<file path="src/rtl/display_pkg.sv">
// Shared definitions for the serial 7-segment link: segment codes, decode helpers
// and the receiver FSM state encoding. Segment byte layout is {a,b,c,d,e,f,g,dp}.
package display_pkg;

  localparam int FRAME_W = 32;
  localparam int DIGITS  = 4;

  localparam logic [7:0] SEG_0    = 8'hFC;
  localparam logic [7:0] SEG_1    = 8'h60;
  localparam logic [7:0] SEG_2    = 8'hDA;
  localparam logic [7:0] SEG_3    = 8'hF2;
  localparam logic [7:0] SEG_4    = 8'h66;
  localparam logic [7:0] SEG_5    = 8'hB6;
  localparam logic [7:0] SEG_6    = 8'hBE;
  localparam logic [7:0] SEG_7    = 8'hE0;
  localparam logic [7:0] SEG_8    = 8'hFE;
  localparam logic [7:0] SEG_9    = 8'hF6;
  localparam logic [7:0] SEG_DASH = 8'h02;

  typedef enum logic [1:0] {
    ST_IDLE = 2'd0,
    ST_DEC  = 2'd1,
    ST_DONE = 2'd2
  } state_t;

  typedef struct packed {
    logic       err;
    logic       dash;
    logic [3:0] nib;
  } dec_t;

  // Digits match with the DP bit ignored; the dash must match exactly.
  function automatic dec_t seg2bcd(input logic [7:0] seg);
    dec_t r;
    r.err  = 1'b0;
    r.dash = 1'b0;
    r.nib  = 4'hF;
    case ({seg[7:1], 1'b0})
      SEG_0:   r.nib = 4'd0;
      SEG_1:   r.nib = 4'd1;
      SEG_2:   r.nib = 4'd2;
      SEG_3:   r.nib = 4'd3;
      SEG_4:   r.nib = 4'd4;
      SEG_5:   r.nib = 4'd5;
      SEG_6:   r.nib = 4'd6;
      SEG_7:   r.nib = 4'd7;
      SEG_8:   r.nib = 4'd8;
      SEG_9:   r.nib = 4'd9;
      default: begin
        if (seg == SEG_DASH) r.dash = 1'b1;
        else                 r.err  = 1'b1;
      end
    endcase
    return r;
  endfunction

  function automatic logic [7:0] bcd2seg(input logic [3:0] bcd);
    logic [7:0] s;
    case (bcd)
      4'd0:    s = SEG_0;
      4'd1:    s = SEG_1;
      4'd2:    s = SEG_2;
      4'd3:    s = SEG_3;
      4'd4:    s = SEG_4;
      4'd5:    s = SEG_5;
      4'd6:    s = SEG_6;
      4'd7:    s = SEG_7;
      4'd8:    s = SEG_8;
      4'd9:    s = SEG_9;
      default: s = SEG_DASH;
    endcase
    return s;
  endfunction

endpackage

</file>
<file path="src/rtl/display_in_sync_edge.sv">
// Multi-flop synchronizer for an asynchronous level, followed by a registered
// rising-edge pulse.
module sync_edge #(
  parameter int STAGES = 2
) (
  input  logic clk,
  input  logic rst,
  input  logic d,
  output logic level,
  output logic rise
);

  logic [STAGES-1:0] chain;
  logic              prev;

  always_ff @(posedge clk) begin
    if (rst) begin
      chain <= '0;
      prev  <= 1'b0;
      rise  <= 1'b0;
    end else begin
      chain <= {chain[STAGES-2:0], d};
      prev  <= chain[STAGES-1];
      rise  <= chain[STAGES-1] & ~prev;
    end
  end

  assign level = chain[STAGES-1];

endmodule

</file>
<file path="src/rtl/display_in.sv">
// Serial 7-segment link receiver: shifts in the 32-bit segment frame, captures it
// on latch, decodes one byte per cycle and commits BCD/DP/dash/error results.
module display_in
  import display_pkg::*;
#(
  parameter int SYNC_STAGES = 2,
  parameter int CNT_W       = 6
) (
  input  logic        clk,
  input  logic        rst,
  input  logic        ser_clk,
  input  logic        ser_data,
  input  logic        ser_latch,
  output logic [15:0] bcd_out,
  output logic [3:0]  dp_out,
  output logic [3:0]  dash_out,
  output logic        frame_valid,
  output logic        frame_err,
  output logic        overrun,
  output logic [1:0]  fsm_state
);

  logic clk_rise, latch_rise, data_lvl;
  logic clk_lvl_unused, latch_lvl_unused;

  sync_edge #(.STAGES(SYNC_STAGES)) u_sync_clk (
    .clk(clk), .rst(rst), .d(ser_clk), .level(clk_lvl_unused), .rise(clk_rise)
  );
  sync_edge #(.STAGES(SYNC_STAGES)) u_sync_data (
    .clk(clk), .rst(rst), .d(ser_data), .level(data_lvl), .rise()
  );
  sync_edge #(.STAGES(SYNC_STAGES)) u_sync_latch (
    .clk(clk), .rst(rst), .d(ser_latch), .level(latch_lvl_unused), .rise(latch_rise)
  );

  state_t             state;
  logic [FRAME_W-1:0] sr, sr_next, frame;
  logic [CNT_W-1:0]   bit_cnt, cnt_next;
  logic               len_ok;
  logic [1:0]         d;
  logic [15:0]        bcd_sh, bcd_nx;
  logic [3:0]         dp_sh, dp_nx, dash_sh, dash_nx;
  logic               err_sh, err_nx;
  dec_t               cur;

  // A bit arriving in the same cycle as the latch belongs to the closing frame.
  always_comb begin
    sr_next  = sr;
    cnt_next = bit_cnt;
    if (clk_rise) begin
      sr_next  = {data_lvl, sr[FRAME_W-1:1]};
      cnt_next = (&bit_cnt) ? bit_cnt : bit_cnt + 1'b1;
    end
  end

  always_comb begin
    cur     = seg2bcd(frame[8*int'(d) +: 8]);
    bcd_nx  = bcd_sh;
    dp_nx   = dp_sh;
    dash_nx = dash_sh;
    bcd_nx[4*int'(d) +: 4] = cur.nib;
    dp_nx[d]   = frame[8*int'(d)];
    dash_nx[d] = cur.dash;
    err_nx     = err_sh | cur.err;
  end

  always_ff @(posedge clk) begin
    if (rst) begin
      state       <= ST_IDLE;
      sr          <= '0;
      frame       <= '0;
      bit_cnt     <= '0;
      len_ok      <= 1'b0;
      d           <= 2'd0;
      bcd_sh      <= '0;
      dp_sh       <= '0;
      dash_sh     <= '0;
      err_sh      <= 1'b0;
      bcd_out     <= '0;
      dp_out      <= '0;
      dash_out    <= '0;
      frame_err   <= 1'b0;
      frame_valid <= 1'b0;
      overrun     <= 1'b0;
    end else begin
      frame_valid <= 1'b0;
      overrun     <= 1'b0;
      sr          <= sr_next;
      bit_cnt     <= cnt_next;
      case (state)
        ST_IDLE: begin
          if (latch_rise) begin
            frame   <= sr_next;
            len_ok  <= (cnt_next == CNT_W'(FRAME_W));
            bit_cnt <= '0;
            d       <= 2'd0;
            err_sh  <= 1'b0;
            state   <= ST_DEC;
          end
        end
        ST_DEC: begin
          overrun <= latch_rise;
          bcd_sh  <= bcd_nx;
          dp_sh   <= dp_nx;
          dash_sh <= dash_nx;
          err_sh  <= err_nx;
          d       <= d + 2'd1;
          // Last slot: commit so the outputs and the pulse are visible in DONE.
          if (d == 2'(DIGITS - 1)) begin
            bcd_out     <= bcd_nx;
            dp_out      <= dp_nx;
            dash_out    <= dash_nx;
            frame_err   <= ~len_ok | err_nx;
            frame_valid <= 1'b1;
            state       <= ST_DONE;
          end
        end
        ST_DONE: begin
          overrun <= latch_rise;
          state   <= ST_IDLE;
        end
        default: state <= ST_IDLE;
      endcase
    end
  end

  assign fsm_state = state;

endmodule

</file>
<file path="config.mk">
export PLATFORM = asap7
export DESIGN_NAME = display_in
export DESIGN_NICKNAME = d
export VERILOG_FILES = /design/src/rtl/display_pkg.sv /design/src/rtl/display_in_sync_edge.sv /design/src/rtl/display_in.sv
export SDC_FILE = /design/constraint.sdc
export NUM_CORES = 1
export LEC_CHECK = 0
export BUFFER_PORTS_ARGS = -buffer_cell BUFx2_ASAP7_75t_R
export CAP_MARGIN = 15
export CORE_MARGIN = 1.2
export CORE_UTILIZATION = 39
export CORNER = TC
export CTS_CLUSTER_SIZE = 20
export DETAILED_ROUTE_END_ITERATION = 10
export GPL_TIMING_DRIVEN = 0
export PLACE_DENSITY = 0.62
export SLEW_MARGIN = 20
export SYNTH_ARGS = -nofsm -noshare
export SYNTH_HDL_FRONTEND = slang
export SYNTH_SLANG_ARGS = --single-unit
</file>
<file path="constraint.sdc">
# times in ps, capacitances in fF
create_clock -name clk -period 365 [get_ports clk]
set_clock_uncertainty 15 [all_clocks]
set_input_delay 18.25 -clock clk [delete_from_list [all_inputs] [get_ports clk]]
set_output_delay 18.25 -clock clk [all_outputs]
set_load 0.5 [all_outputs]
</file>
# Word level (Yosys, flattened, before mapping)
# Cells that the tools add are included.
# totals
register_bits	137
in_bits	5
out_inout_bits	29
elab_cells	94
# classes
add_sub_neg	3
order_cmp	3
n_eq_ne	17
shift	3
n_mux	24
bitwise_logic	9
reduce_logical	12
# ops
operator	count
7-bit equality test, second input constant	8
4-bit case mux with 10 select lines	1
4-bit negator with 33-bit output	1
4-bit by 33-bit variable shift with 16-bit output, first input constant	1
4-bit by 33-bit variable part select with 16-bit output	1
32-bit 2-to-1 mux	1
32-bit by 6-bit variable part select with 8-bit output	1
6-bit 2-to-1 mux	4
16-bit bitwise mux	1
7-bit by 6-bit equality test with 1-bit output, second input constant	2
10-bit OR reduction	1
4-bit bitwise mux	2
8-bit by 2-bit equality test with 1-bit output, second input constant	1
2-bit 2-to-1 mux	4
2-bit case mux with 2 select lines	2
2-bit AND reduction	4
6-bit by 1-bit adder with 6-bit output, second input constant	1
6-bit equality test, second input constant	1
5-bit by 6-bit less-than comparator with 1-bit output, second input constant	1
1-bit 2-to-1 mux	6
6-bit AND reduction	1
2-bit OR reduction	3
1-bit inverter	5
2-bit equality test, second input constant	2
14 further kinds	16

# Logic depth before layout (Yosys ltp)
# Gate-level depths: netlist of the first run.
# logic_depth
ltp_word	6
mapped_depth	10
mapped_depth_nobuf	7

# Hierarchy
# From an unflattened synthesis of the first run, not the netlist that was laid out.
# unflattened
hier_cells	642
area_unflattened_um2	87.349
# by_module_without_submodules
mod	instances	cells_each	area_each_um2	seq_area_each_um2
display_in	1	609	82.056	35.284
sync_edge	3	11	1.764	1.166

# Worst setup path after synthesis of the first run
# No wires, ideal clock.
# synth_path
kind	register -> register
start	reg d[1]
end	reg bcd_out[15]
setup_ps	6.8
arrival_ps	334.7
required_time_ps	343.2
path_slack_ps	8.5
stages_incl_launch_ff	10
path_buffers	2
synth_period_minus_slack_ps	356.5
path_cell_list	DFFHQNx1 BUFx12f INVx6 BUFx12f AO211x2 AO222x2 OR5x1 OA211x2 AO21x1 OA211x2
# synth_via
elab_chain_cells	5
# synth_rtl
element	line_no	text
start: declaration	display_in.sv:40	logic [1:0] d;
start signal: assignment	display_in.sv:107	d <= d + 2'd1;
32-bit by 6-bit variable part select with 8-bit output	display_in.sv:57	cur = seg2bcd(frame[8*int'(d) +: 8]);
7-bit equality test / 7-bit by 6-bit equality test with 1-bit output (equally long branches)	display_pkg.sv:38	case ({seg[7:1], 1'b0})
4-bit case mux with 10 select lines	display_pkg.sv:38	
4-bit by 33-bit variable part select with 16-bit output	display_in.sv:61	bcd_nx[4*int'(d) +: 4] = cur.nib;
16-bit bitwise mux	display_in.sv:61	
end signal: assignment	display_in.sv:110	bcd_out <= bcd_nx;
end: declaration	display_in.sv:14	output logic [15:0] bcd_out,
# Several ways; a longest one is shown, not always the timed one.
# A chain may end at the register's enable or synchronous reset.

# Final worst setup path of the first run
# layout_path
start	reg d[1]
end	reg bcd_sh[0]
# layout_via
elab_chain_cells	5
# layout_rtl
element	line_no	text
32-bit by 6-bit variable part select with 8-bit output	display_in.sv:57	
7-bit equality test / 7-bit by 6-bit equality test with 1-bit output (equally long branches)	display_pkg.sv:38	
4-bit case mux with 10 select lines	display_pkg.sv:38	
4-bit by 33-bit variable part select with 16-bit output	display_in.sv:61	
16-bit bitwise mux (*)	display_in.sv:61	
end signal: assignment	display_in.sv:103	bcd_sh <= bcd_nx;
end: declaration	display_in.sv:41	logic [15:0] bcd_sh, bcd_nx;
# Mark *: on every way between the ends. The rest lies on a longest branch, timed or not.

==> results.md, run 1 <==
* Status: finished with violations
* Violated checks: negative setup slack
* First-pass GRT wire length at about 2600 um
* Top-Level Pins at 34
* Clock tree buffer depth at 2
* Final Wtd Congestion at around 0.55
* Antenna Violating Nets Remaining at 0
* Row cnt at 54
* Largest net degree at the start of global routing at 17
* Final Non-Filler Cells at between 800 and 900
* Period utilisation layout at 1.03
* Clock period minus worst slack at 377 ps
* Wl on M2 at ~700 um
* RSZ-0062 raised after global routing: true
* Height of the die at 17.3 um
* Via count at ~5600
* Final Slew Violations at 0
* CP cell instances: BUFx12, BUFx6f, NAND2x1, OA211x2, OR4x1, OR4x1, OA211x2, AO31x2, OA211x2
* Crit-path max cell delay at 54 ps
* Synthesized area per cell at 0.136 um2
* Worst-Skew Late Latency at 85 ps
* Detail-routed net length per standard cell at between 1.5 and 2 um
* CTS Buf Count at 17
* Critical path required time at roughly 430 ps
* Nets at slightly above 700
* Clock root cell: BUFx4
* Register area at 38.2 um2
* Dpl hpwl at between 1000 and 1500 um
* CTS tree: done
* Critical path's slowest cell: DFFHQNx1
* Post-route setup slack at -12.3 ps
* Setup CP Type: flop to flop
* Clock-pin transition on the worst setup and hold timing paths at between 15 and 20 ps
* H-tree Lvls at 4
* Pre-antenna DRT Iters at 3
* Post-synthesis sequential area ratio at 0.438
* Max_cap viols at 0
* Max-slew headroom at 0.798
* Filler cells at approximately 1000
* Worst-path fanout max at 10
* Most frequent CP cell: OA211x2
* Endpoints failing setup at 10
* Syn. warnings at 1
* Crit path buffers/inverters at 2
* # clock sinks at between 100 and 150
* Vias in the first global route at between 5000 and 6000
* Placed Instances at between 700 and 800
* Leak at 103 nW
* Initial core utilization at 0.401
* Die area at about 300 um2
* I/O Buffers at 33
* M3 routed WL at 805 um
* Pwr Total at approximately 0.0011 W
* Share of cells above drive strength 1 at 0.448
* Cells after synthesis at 641
* Maximum VDD drop at just over 4 mV
* M4 wire length at slightly above 70 um
* Die Wd at 17.3 um
* Drt drc at 0
* Pre-CTS setup slack at -16.4 ps
* CP Capture Type: flop
* Final hold violations at 0
* Core ar. at around 220 um2
* Worst hold path class: input port to flop
* Final WL at around 1600 um
* N_diodes at 0
* Netlist cell types at 33
* F_max at between 2 and 3 GHz
* Startpoint types: flop
* Vias per cell at around 6.7
* Total GRT Usage at 0.0667
* Pwr Density at 10500 mW/mm2
* Area delta synth->final at 16.8%
* Synthesis-stage register bit count at approximately 130
* Iteration-0 DRC Markers at between 150 and 200
* Area of the multi-input gates at approximately 40 um2
* Mapped Nets at about 650
* Remaining global-route overflow at 0
* Critical path arrival at between 400 and 500 ps
* Post-Syn Area at about 87 um2
* Measured slew at the worst slew-check pin at around 65 ps
* Family with the most delay on the worst path: compound AO/OA/AOI/OAI gates
cells by family after synthesis:
group                  count (synthesis)  synth area share
XOR/XNOR                               3           0.00552
AO/OA/AOI/OAI                        185             0.268
buffers and inverters                141             0.102
flip-flops                           131             0.438
AND/OR/NAND/NOR                      181             0.186
cells in the mapped netlist:
cell | number | share of area
DFFHQNx1 | 131 | 0.44
NAND2x1 | 99 | 0.099
BUFx2 | 70 | 0.059
INVx1 | 66 | 0.033
OA211x2 | 64 | 0.086
OA21x2 | 42 | 0.049
AND2x2 | 25 | 0.025
AOI211x1 | 18 | 0.036
AO21x1 | 17 | 0.017
AOI21x1 | 14 | 0.019
NOR2x1 | 14 | 0.014
OR4x1 | 12 | 0.014
AO211x2 | 11 | 0.029
OR3x1 | 10 | 0.010
OA22x2 | 8 | 0.013
AND3x1 | 6 | 0.0060
OR2x2 | 6 | 0.0060
AND4x1 | 4 | 0.0047
OAI21x1 | 4 | 0.0054
OR5x1 | 3 | 0.0040
AND5x1 | 2 | 0.0027
AO221x1 | 2 | 0.0033
BUFx12f | 2 | 0.0060
XNOR2x2 | 2 | 0.0037
AO222x2 | 1 | 0.0020
AO22x1 | 1 | 0.0015
AO31x2 | 1 | 0.0027
BUFx4f | 1 | 0.0013
BUFx6f | 1 | 0.0017
INVx6 | 1 | 0.0013
OA222x2 | 1 | 0.0020
OAI22x1 | 1 | 0.0017
XOR2x2 | 1 | 0.0018
report_power, final:
| group | total, W | switching [W] | internal (W) | leakage (nW) |
|---|---|---|---|---|
| combinational | 0.0000633 | 0.0000326 | 0.0000306 | 64.5 |
| sequential | 0.000447 | 0.00000732 | 0.000440 | 28.9 |
| clock | 0.000554 | 0.000204 | 0.000350 | 10.1 |
| total | 0.00107 | 0.000244 | 0.000821 | 103 |
timing repair:
action,CTS,global route
cloned,0,0
setup buffers,4,1
endpoints found under the hold margin,23,0
hold buffers,16,0
pin swaps,8,3
gates resized for setup,7,2
endpoints found under the setup margin,16,14
sequential cells by signal, indices dropped and copies added, names as in the netlist:
name	cells
bit_cnt	6
fsm_state	2
u_sync_latch.chain	2
frame	32
d	2
u_sync_latch.rise	1
u_sync_clk.chain	2
frame_err	1
sr	32
u_sync_data.chain	2
bcd_sh	12
err_sh	1
dash_sh	3
u_sync_latch.prev	1
dp_out	4
u_sync_clk.prev	1
frame_valid	1
dp_sh	3
u_sync_clk.rise	1
dash_out	4
len_ok	1
bcd_out	16
overrun	1
worst register-to-register path, delay by kind of cell (launching register included):
kind / cells / stage delay [ps]
AO/OA/AOI/OAI: 4 / 149
buffers and inverters: 2 / 52
flip-flops: 1 / 54
AND/OR/NAND/NOR: 3 / 100
worst paths after layout:
kind	startpoint	endpoint	slack [ps]	cells after the start
worst max-delay path	d[1]	bcd_sh[0]	-12	9
worst min-delay path	ser_latch	u_sync_latch.chain[0]	6	6
worst max register to register	d[1]	bcd_sh[0]	-12	9
worst min register to register	u_sync_clk.chain[0]	u_sync_clk.chain[1]	31	1
cells in the final DEF, fill, tap and decap left out, types with 2 or more instances in the layout:
cell / Yosys / layout
AND2x2: 25 / 25
AND3x1: 6 / 6
AND4x1: 4 / 4
AND5x1: 2 / 2
AO211x2: 11 / 11
AO21x1: 17 / 17
AOI211x1: 18 / 18
AOI21x1: 14 / 14
BUFx10: 0 / 16
BUFx12f: 2 / 2
BUFx2: 70 / 115
BUFx24: 0 / 5
BUFx3: 0 / 8
CKINVDCx6p67: 0 / 2
DFFHQNx1: 131 / 131
INVx1: 66 / 65
INVx5: 0 / 2
INVx6: 1 / 3
NAND2x1: 99 / 99
NOR2x1: 14 / 14
OA211x2: 64 / 64
OA21x2: 42 / 42
OA22x2: 8 / 8
OAI21x1: 4 / 4
OR2x2: 6 / 6
OR3x1: 10 / 10
OR4x1: 12 / 11
OR5x1: 3 / 3
XNOR2x2: 2 / 2
final cells by class:
class                   instances  share of cell area
multi-input cells             369               0.394
flip-flops and latches        131               0.375
plain buffers                  73              0.0587
clock buffers                  23              0.0557
repair buffers                 54              0.0394
well taps                     108              0.0309
inverters                      67              0.0296
clock inverters                 9              0.0165
per-layer routing:
metal,share of wire,up-vias,GRT usage
M7,0,-,0
M6,0,0,0
M5,0.021,0,0.0161
M4,0.044,44,0.0185
M3,0.49,187,0.134
M2,0.44,3078,0.156
M1,-,2299,-
stage by stage:
stage / util / TNS [ps] / hold slack, ps / cell area [um2]
floorplan: - / 0 / 9.30 / 87.2
global placement: 0.427 / -112 / 25.9 / 92.7
detailed placement: 0.427 / -124 / 26.0 / 92.7
CTS: 0.468 / -49.0 / 0.360 / 102
global route: 0.468 / -169 / 2.58 / 102
finish: 0.468 / -68.4 / 5.92 / 102
No activity file was read; power rests on OpenSTA's default activity.
==> inputs of run 2 (changes only) <==
--- a/config.mk
+++ b/config.mk
@@ -10,6 +10,7 @@
 export CORE_MARGIN = 1.2
 export CORE_UTILIZATION = 39
 export CORNER = TC
+export CTS_BUF_LIST = BUFx8_ASAP7_75t_R
 export CTS_CLUSTER_SIZE = 20
 export DETAILED_ROUTE_END_ITERATION = 10
 export GPL_TIMING_DRIVEN = 0
==> run 2 against run 1 <==
The flow still finishes with violations (negative setup slack); critical path depth unchanged; largest cell class unchanged; critical endpoint is now bcd_sh[4]; fmax is essentially flat; combinational power decreased by 0.9%; count of clock-buffer cells in the layout fell by 5; first-iteration DRC count increased by 0.53%; setup slack worse by 0.20 ps.
==> results.md, run 2 (synthesis gave the netlist of run 1 again) <==
* Leak at 99.4 nW (-4.0%)
* Largest net degree at the start of global routing at 17 (unchanged)
* Area delta synth->final at 14.1%
* Placed Instances at 782 (unchanged)
* Wl on M2 at 720 um (-0.14%)
* Nets at 714 (-0.56%)
* Worst-Skew Late Latency at 65 ps (-21 ps)
* Final WL at 1630 um (-0.37%)
* Via count at 5632 (+0.43%)
* Die Wd at 17.3 um (unchanged)
* Detail-routed net length per standard cell at 1.96 um (+0.11%)
* RSZ-0062 raised after global routing: true
* Final Wtd Congestion at 0.554 (unchanged)
* Worst hold path class: input port to flop
* Worst-path fanout max at 10 (unchanged)
* Share of cells above drive strength 1 at 0.446 (-0.00168)
* # clock sinks at 131 (unchanged)
* CTS tree: done
* Max_cap viols at 0 (unchanged)
* Status: finished with violations
* Remaining global-route overflow at 0 (unchanged)
* CP Capture Type: flop
* Iteration-0 DRC Markers at 191 (+0.53%)
* Endpoints failing setup at 10 (unchanged)
* Drt drc at 0 (unchanged)
* Total GRT Usage at 0.0662 (-0.000503)
* Post-route setup slack at -12.5 ps (-0.200 ps)
* Die area at 301 um2 (unchanged)
* N_diodes at 0 (unchanged)
* Clock tree buffer depth at 2 (unchanged)
* Final core occ at 0.458 (-0.0107)
* Pre-antenna DRT Iters at 3 (unchanged)
* Pre-CTS setup slack at -16.4 ps (unchanged)
* Highest Signal Layer: M5
* Regs by FF count: frame: 32 flops, sr: 32 flops, bcd_out: 16 flops
* CTS Buf Count at 17 (unchanged)
* Final hold violations at 0 (unchanged)
* Max-slew headroom at 0.799 (about the same)
* Clock period minus worst slack at 378 ps (+0.200 ps)
* Height of the die at 17.3 um (unchanged)
* Setup CP Type: flop to flop
* Vias per cell at 6.79 (+0.91%)
* Initial core utilization at 0.401 (unchanged)
* Clock-pin transition on the worst setup and hold timing paths at 18 ps (+2 ps)
* Critical path required time at 407 ps (-20 ps)
* Period utilisation layout at 1.03 (about the same)
* I/O Buffers at 33 (unchanged)
* Top-Level Pins at 34 (unchanged)
* Critical path arrival at 420 ps (-20 ps)
* Clock root cell: BUFx8
* First-pass GRT wire length at 2560 um (-0.85%)
* Dpl hpwl at 1240 um (unchanged)
* Most frequent cells in the layout: DFFHQNx1, BUFx2, NAND2x1, INVx1, OA211x2
* Measured slew at the worst slew-check pin at 64.3 ps (-0.222 ps)
* Row cnt at 54 (unchanged)
* M3 routed WL at 797 um (-0.99%)
* Commonest non-fill, non-tap cell in the layout: DFFHQNx1
* Maximum VDD drop at 2.88 mV (-29%)
* Violated checks: negative setup slack
* M4 wire length at 72 um (unchanged)
* F_max at 2.65 GHz (about the same)
* Final Non-Filler Cells at 830 (-0.48%)
* Final Slew Violations at 0 (unchanged)
* H-tree Lvls at 4 (unchanged)
* Core ar. at 217 um2 (unchanged)
* Antenna Violating Nets Remaining at 0 (unchanged)
* Startpoint types: flop
* Pwr Density at 9000 mW/mm2 (-14%)
* Vias in the first global route at 5138 (-0.29%)
-- run 2: repair_timing --
action                                  4_1_cts  5_1_grt
endpoints found under the setup margin       14       17
resized for setup                             6        4
setup buffers                                 5        0
hold buffers                                 12        0
hold endpoints to repair                     21        0
pin swaps                                     9        2
-- run 2: metrics by stage --
stage	setup TNS (ps)	cell area [um2]	hold slack [ps]	total power [W]
after global routing	-161	99.5	6.62	0.000914
after detailed placement	-124	92.7	26.0	0.000521
final	-68.7	99.5	8.56	0.000896
after floorplan	0	87.2	9.30	0.000512
after global placement	-112	92.7	25.9	0.000521
after CTS	-40.0	99.4	6.08	0.000898
-- run 2: where the power goes --
group          internal, W  leakage, nW  total [W]  switching, W
Clock             0.000191         6.15   0.000386      0.000195
Combinational    0.0000301         64.4  0.0000627     0.0000325
Sequential        0.000439         28.9   0.000447    0.00000733
-- run 2: final cells by class --
class                           count  area [um2]
Buffer                             73        5.98
Clock buffer                       18        3.15
Clock inverter                     14        2.11
Fill cell                        1071         118
Inverter                           67        3.02
Multi-Input combinational cell    369        40.2
Sequential cell                   131        38.2
Tap cell                          108        3.15
Timing Repair Buffer               50        3.72
-- run 2: worst paths after layout --
check	startpoint	endpoint	slack (ps)	depth (start not counted)
worst max register to register	d[1]	bcd_sh[4]	-13	9
worst min-delay path	ser_latch	u_sync_latch.chain[0]	9	5
worst min register to register	u_sync_clk.chain[0]	u_sync_clk.chain[1]	31	1
worst max-delay path	d[1]	bcd_sh[4]	-13	9
-- run 2: worst max-delay path, cell delays in order (launching register included) --
cell      delay [ps]
DFFHQNx1          54
BUFx12            29
BUFx6f            22
NAND2x1            9
OA211x2           41
OR4x1             43
OR4x1             48
OA211x2           42
AO31x2            30
OA211x2           34
-- run 2: per-layer routing --
metal  up-vias  global-route usage
M1        2291                   -
M2        3099               0.155
M3         196               0.132
M4          46              0.0175
M5           0              0.0177
M6           0                   0
M7           -                   0
==> inputs of run 3 (changes only) <==
--- a/config.mk
+++ b/config.mk
@@ -7,7 +7,7 @@
 export LEC_CHECK = 0
 export BUFFER_PORTS_ARGS = -buffer_cell BUFx2_ASAP7_75t_R
 export CAP_MARGIN = 15
-export CORE_MARGIN = 1.2
+export CORE_MARGIN = 2
 export CORE_UTILIZATION = 39
 export CORNER = TC
 export CTS_BUF_LIST = BUFx8_ASAP7_75t_R
==> run 3 against run 2 <==
The run still ends with negative setup slack unresolved; die area up 19%; flip-flop and latch count is the same; largest cell class unchanged; sequential share of layout area down 0.18 points; core utilization up 0.38 points.
==> results.md, run 3 (synthesis gave the netlist of run 1 again) <==
* Clock-pin transition on the worst setup and hold timing paths at 17 ps (about the same)
* Pwr Density at 8880 mW/mm2 (-1.3%)
* Worst-Skew Late Latency at 70 ps (+5 ps)
* Post-route setup slack at -13.6 ps (-1.10 ps)
* Max_cap viols at 0 (unchanged)
* Share of cells above drive strength 1 at 0.448 (+0.00182)
* I/O Buffers at 33 (unchanged)
* Worst hold path class: input port to flop
* Register area at 38.2 um2 (unchanged)
* Area delta synth->final at 14.7%
* F_max at 2.64 GHz (-0.29%)
* Placed Instances at 782 (unchanged)
* Largest net degree at the start of global routing at 17 (unchanged)
* Maximum VDD drop at 3.27 mV (+14%)
* Hold depth at 5 (unchanged)
* Antenna Violating Nets Remaining at 0 (unchanged)
* Core ar. at 217 um2 (-0.36%)
* H-tree Lvls at 4 (unchanged)
* Clock root cell: BUFx8
* First-pass GRT wire length at 2610 um (+1.8%)
* Die Wd at 18.9 um (+9.2%)
* Final hold violations at 0 (unchanged)
* Final Non-Filler Cells at 836 (+0.72%)
* Clock period minus worst slack at 379 ps (+1.10 ps)
* Regs by FF count: frame: 32 flops, sr: 32 flops, bcd_out: 16 flops
* Most frequent cells in the layout: DFFHQNx1, BUFx2, NAND2x1, INVx1, OA211x2
* R2R Path End: bcd_sh[0]
* Violated checks: negative setup slack
* Final WL at 1660 um (+2.0%)
* CTS Buf Count at 17 (unchanged)
* Critical path arrival at 423 ps (+3 ps)
* Busiest grt layer: M2
* M4 Track Usage GR at 0.0179 (+0.000459)
* Remaining global-route overflow at 0 (unchanged)
* Detail-routed net length per standard cell at 1.98 um (+1.2%)
* Top-Level Pins at 34 (unchanged)
* Vias in the first global route at 5229 (+1.8%)
* Startpoint types: flop
* Measured slew at the worst slew-check pin at 61.7 ps (-2.65 ps)
* Period utilisation layout at 1.04 (+0.00302)
* Total GRT Usage at 0.0558 (-0.0105)
* Endpoints failing setup at 15 (+5)
* Die area at 359 um2 (+19%)
* Filler cells at 1070 (-0.093%)
* Area of the multi-input gates at 40.1 um2 (-0.15%)
* Iteration-0 DRC Markers at 136 (-29%)
* RSZ-0062 raised after global routing: true
* Leak at 101 nW (+1.4%)
* Final Slew Violations at 0 (unchanged)
* Final core occ at 0.462 (+0.00382)
* M3 usage at 0.109 (-0.0233)
* Critical R2R Launch: d[1]
* Commonest non-fill, non-tap cell in the layout: DFFHQNx1
* Initial core utilization at 0.403 (+0.00146)
* Via count at 5553 (-1.4%)
* Nets at 720 (+0.84%)
* Status: finished with violations
* Hold EP: u_sync_clk.chain[0]
* Max-slew headroom at 0.807 (+0.00829)
* # clock sinks at 131 (unchanged)
* Drt drc at 0 (unchanged)
* Critical path required time at 409 ps (+2 ps)
* Vias per cell at 6.64 (-2.1%)
* CP Capture Type: flop
* Pre-antenna DRT Iters at 4 (+1)
* Clock tree buffer depth at 2 (unchanged)
* Worst-path fanout max at 7 (-3)
* Post-Layout Inst Area at 99.9 um2 (+0.47%)
* Setup CP Type: flop to flop
* Row cnt at 54 (unchanged)
* Final Wtd Congestion at 0.554 (about the same)
* Worst reg2reg setup slack at -14 ps (about the same)
* Post-DP Area at 92.7 um2 (unchanged)
* Hold slack at 4.36 ps (-4.20 ps)
* CTS tree: done
* Worst min-delay path startpoint: ser_clk
* Dpl hpwl at 1250 um (+1.0%)
* Grt M2 use at 0.130 (-0.0251)
* Height of the die at 18.9 um (+9.2%)
* N_diodes at 0 (unchanged)
* R2R cell count at 10 (+1)
## run 3: timing repair
action	in CTS	in global routing
hold endpoints to repair	21	0
gates resized for setup	7	1
endpoints found under the setup margin	15	13
setup buffers	5	6
pin swaps	12	5
gates cloned	0	1
hold buffers	11	0
## run 3: layout make-up
| type | count | share of cell area |
|---|---|---|
| Buffer | 73 | 0.0597 |
| Tap cell | 108 | 0.0315 |
| Sequential cell | 131 | 0.382 |
| Inverter | 67 | 0.0303 |
| Clock inverter | 15 | 0.0214 |
| Clock buffer | 17 | 0.0298 |
| Multi-Input combinational cell | 369 | 0.401 |
| Timing Repair Buffer | 56 | 0.0439 |
## run 3: report_power, final
part | internal, W | switching [W] | total [W]
Combinational | 0.0000302 | 0.0000325 | 0.0000628
Clock | 0.000182 | 0.000197 | 0.000379
Sequential | 0.000439 | 0.00000728 | 0.000447
Total | 0.000651 | 0.000236 | 0.000888
## run 3: worst max-delay path, stage by stage (launching register included)
cell and delay, ps:
DFFHQNx1 61, BUFx12 32, INVx8 8, BUFx12f 19, BUFx6f 19, AO211x2 28, AO22x1 27, OR5x1 49
OA211x2 48, AO31x2 30, OA211x2 34
## run 3: worst max path at each step
| stage | slack (ps) | from | to | cells after the start |
|---|---|---|---|---|
| after floorplan | 8 | d[1] | bcd_out[15] | 9 |
| after global placement | -16 | d[1] | bcd_sh[0] | 10 |
| after detailed placement | -16 | d[1] | bcd_sh[0] | 10 |
| after CTS | -11 | d[1] | bcd_sh[0] | 9 |
| after global routing | -22 | d[1] | bcd_out[15] | 11 |
| final | -14 | d[1] | bcd_sh[0] | 10 |
## run 3: through the flow
step	setup slack [ps]	power (W)	TNS [ps]
6_report	-13.6	0.000888	-112
4_1_cts	-10.6	0.000893	-44.1
5_1_grt	-22.4	0.000909	-293
3_3_place_gp	-16.4	0.000521	-117
3_5_place_dp	-15.7	0.000521	-116
2_1_floorplan	8.48	0.000512	0
## run 3: layer usage
metal / up-vias / routed length [um]
M6: 0 / 0
M3: 222 / 807
M5: 0 / 32
M2: 2993 / 732
M7: - / 0
M1: 2303 / -
M4: 35 / 86
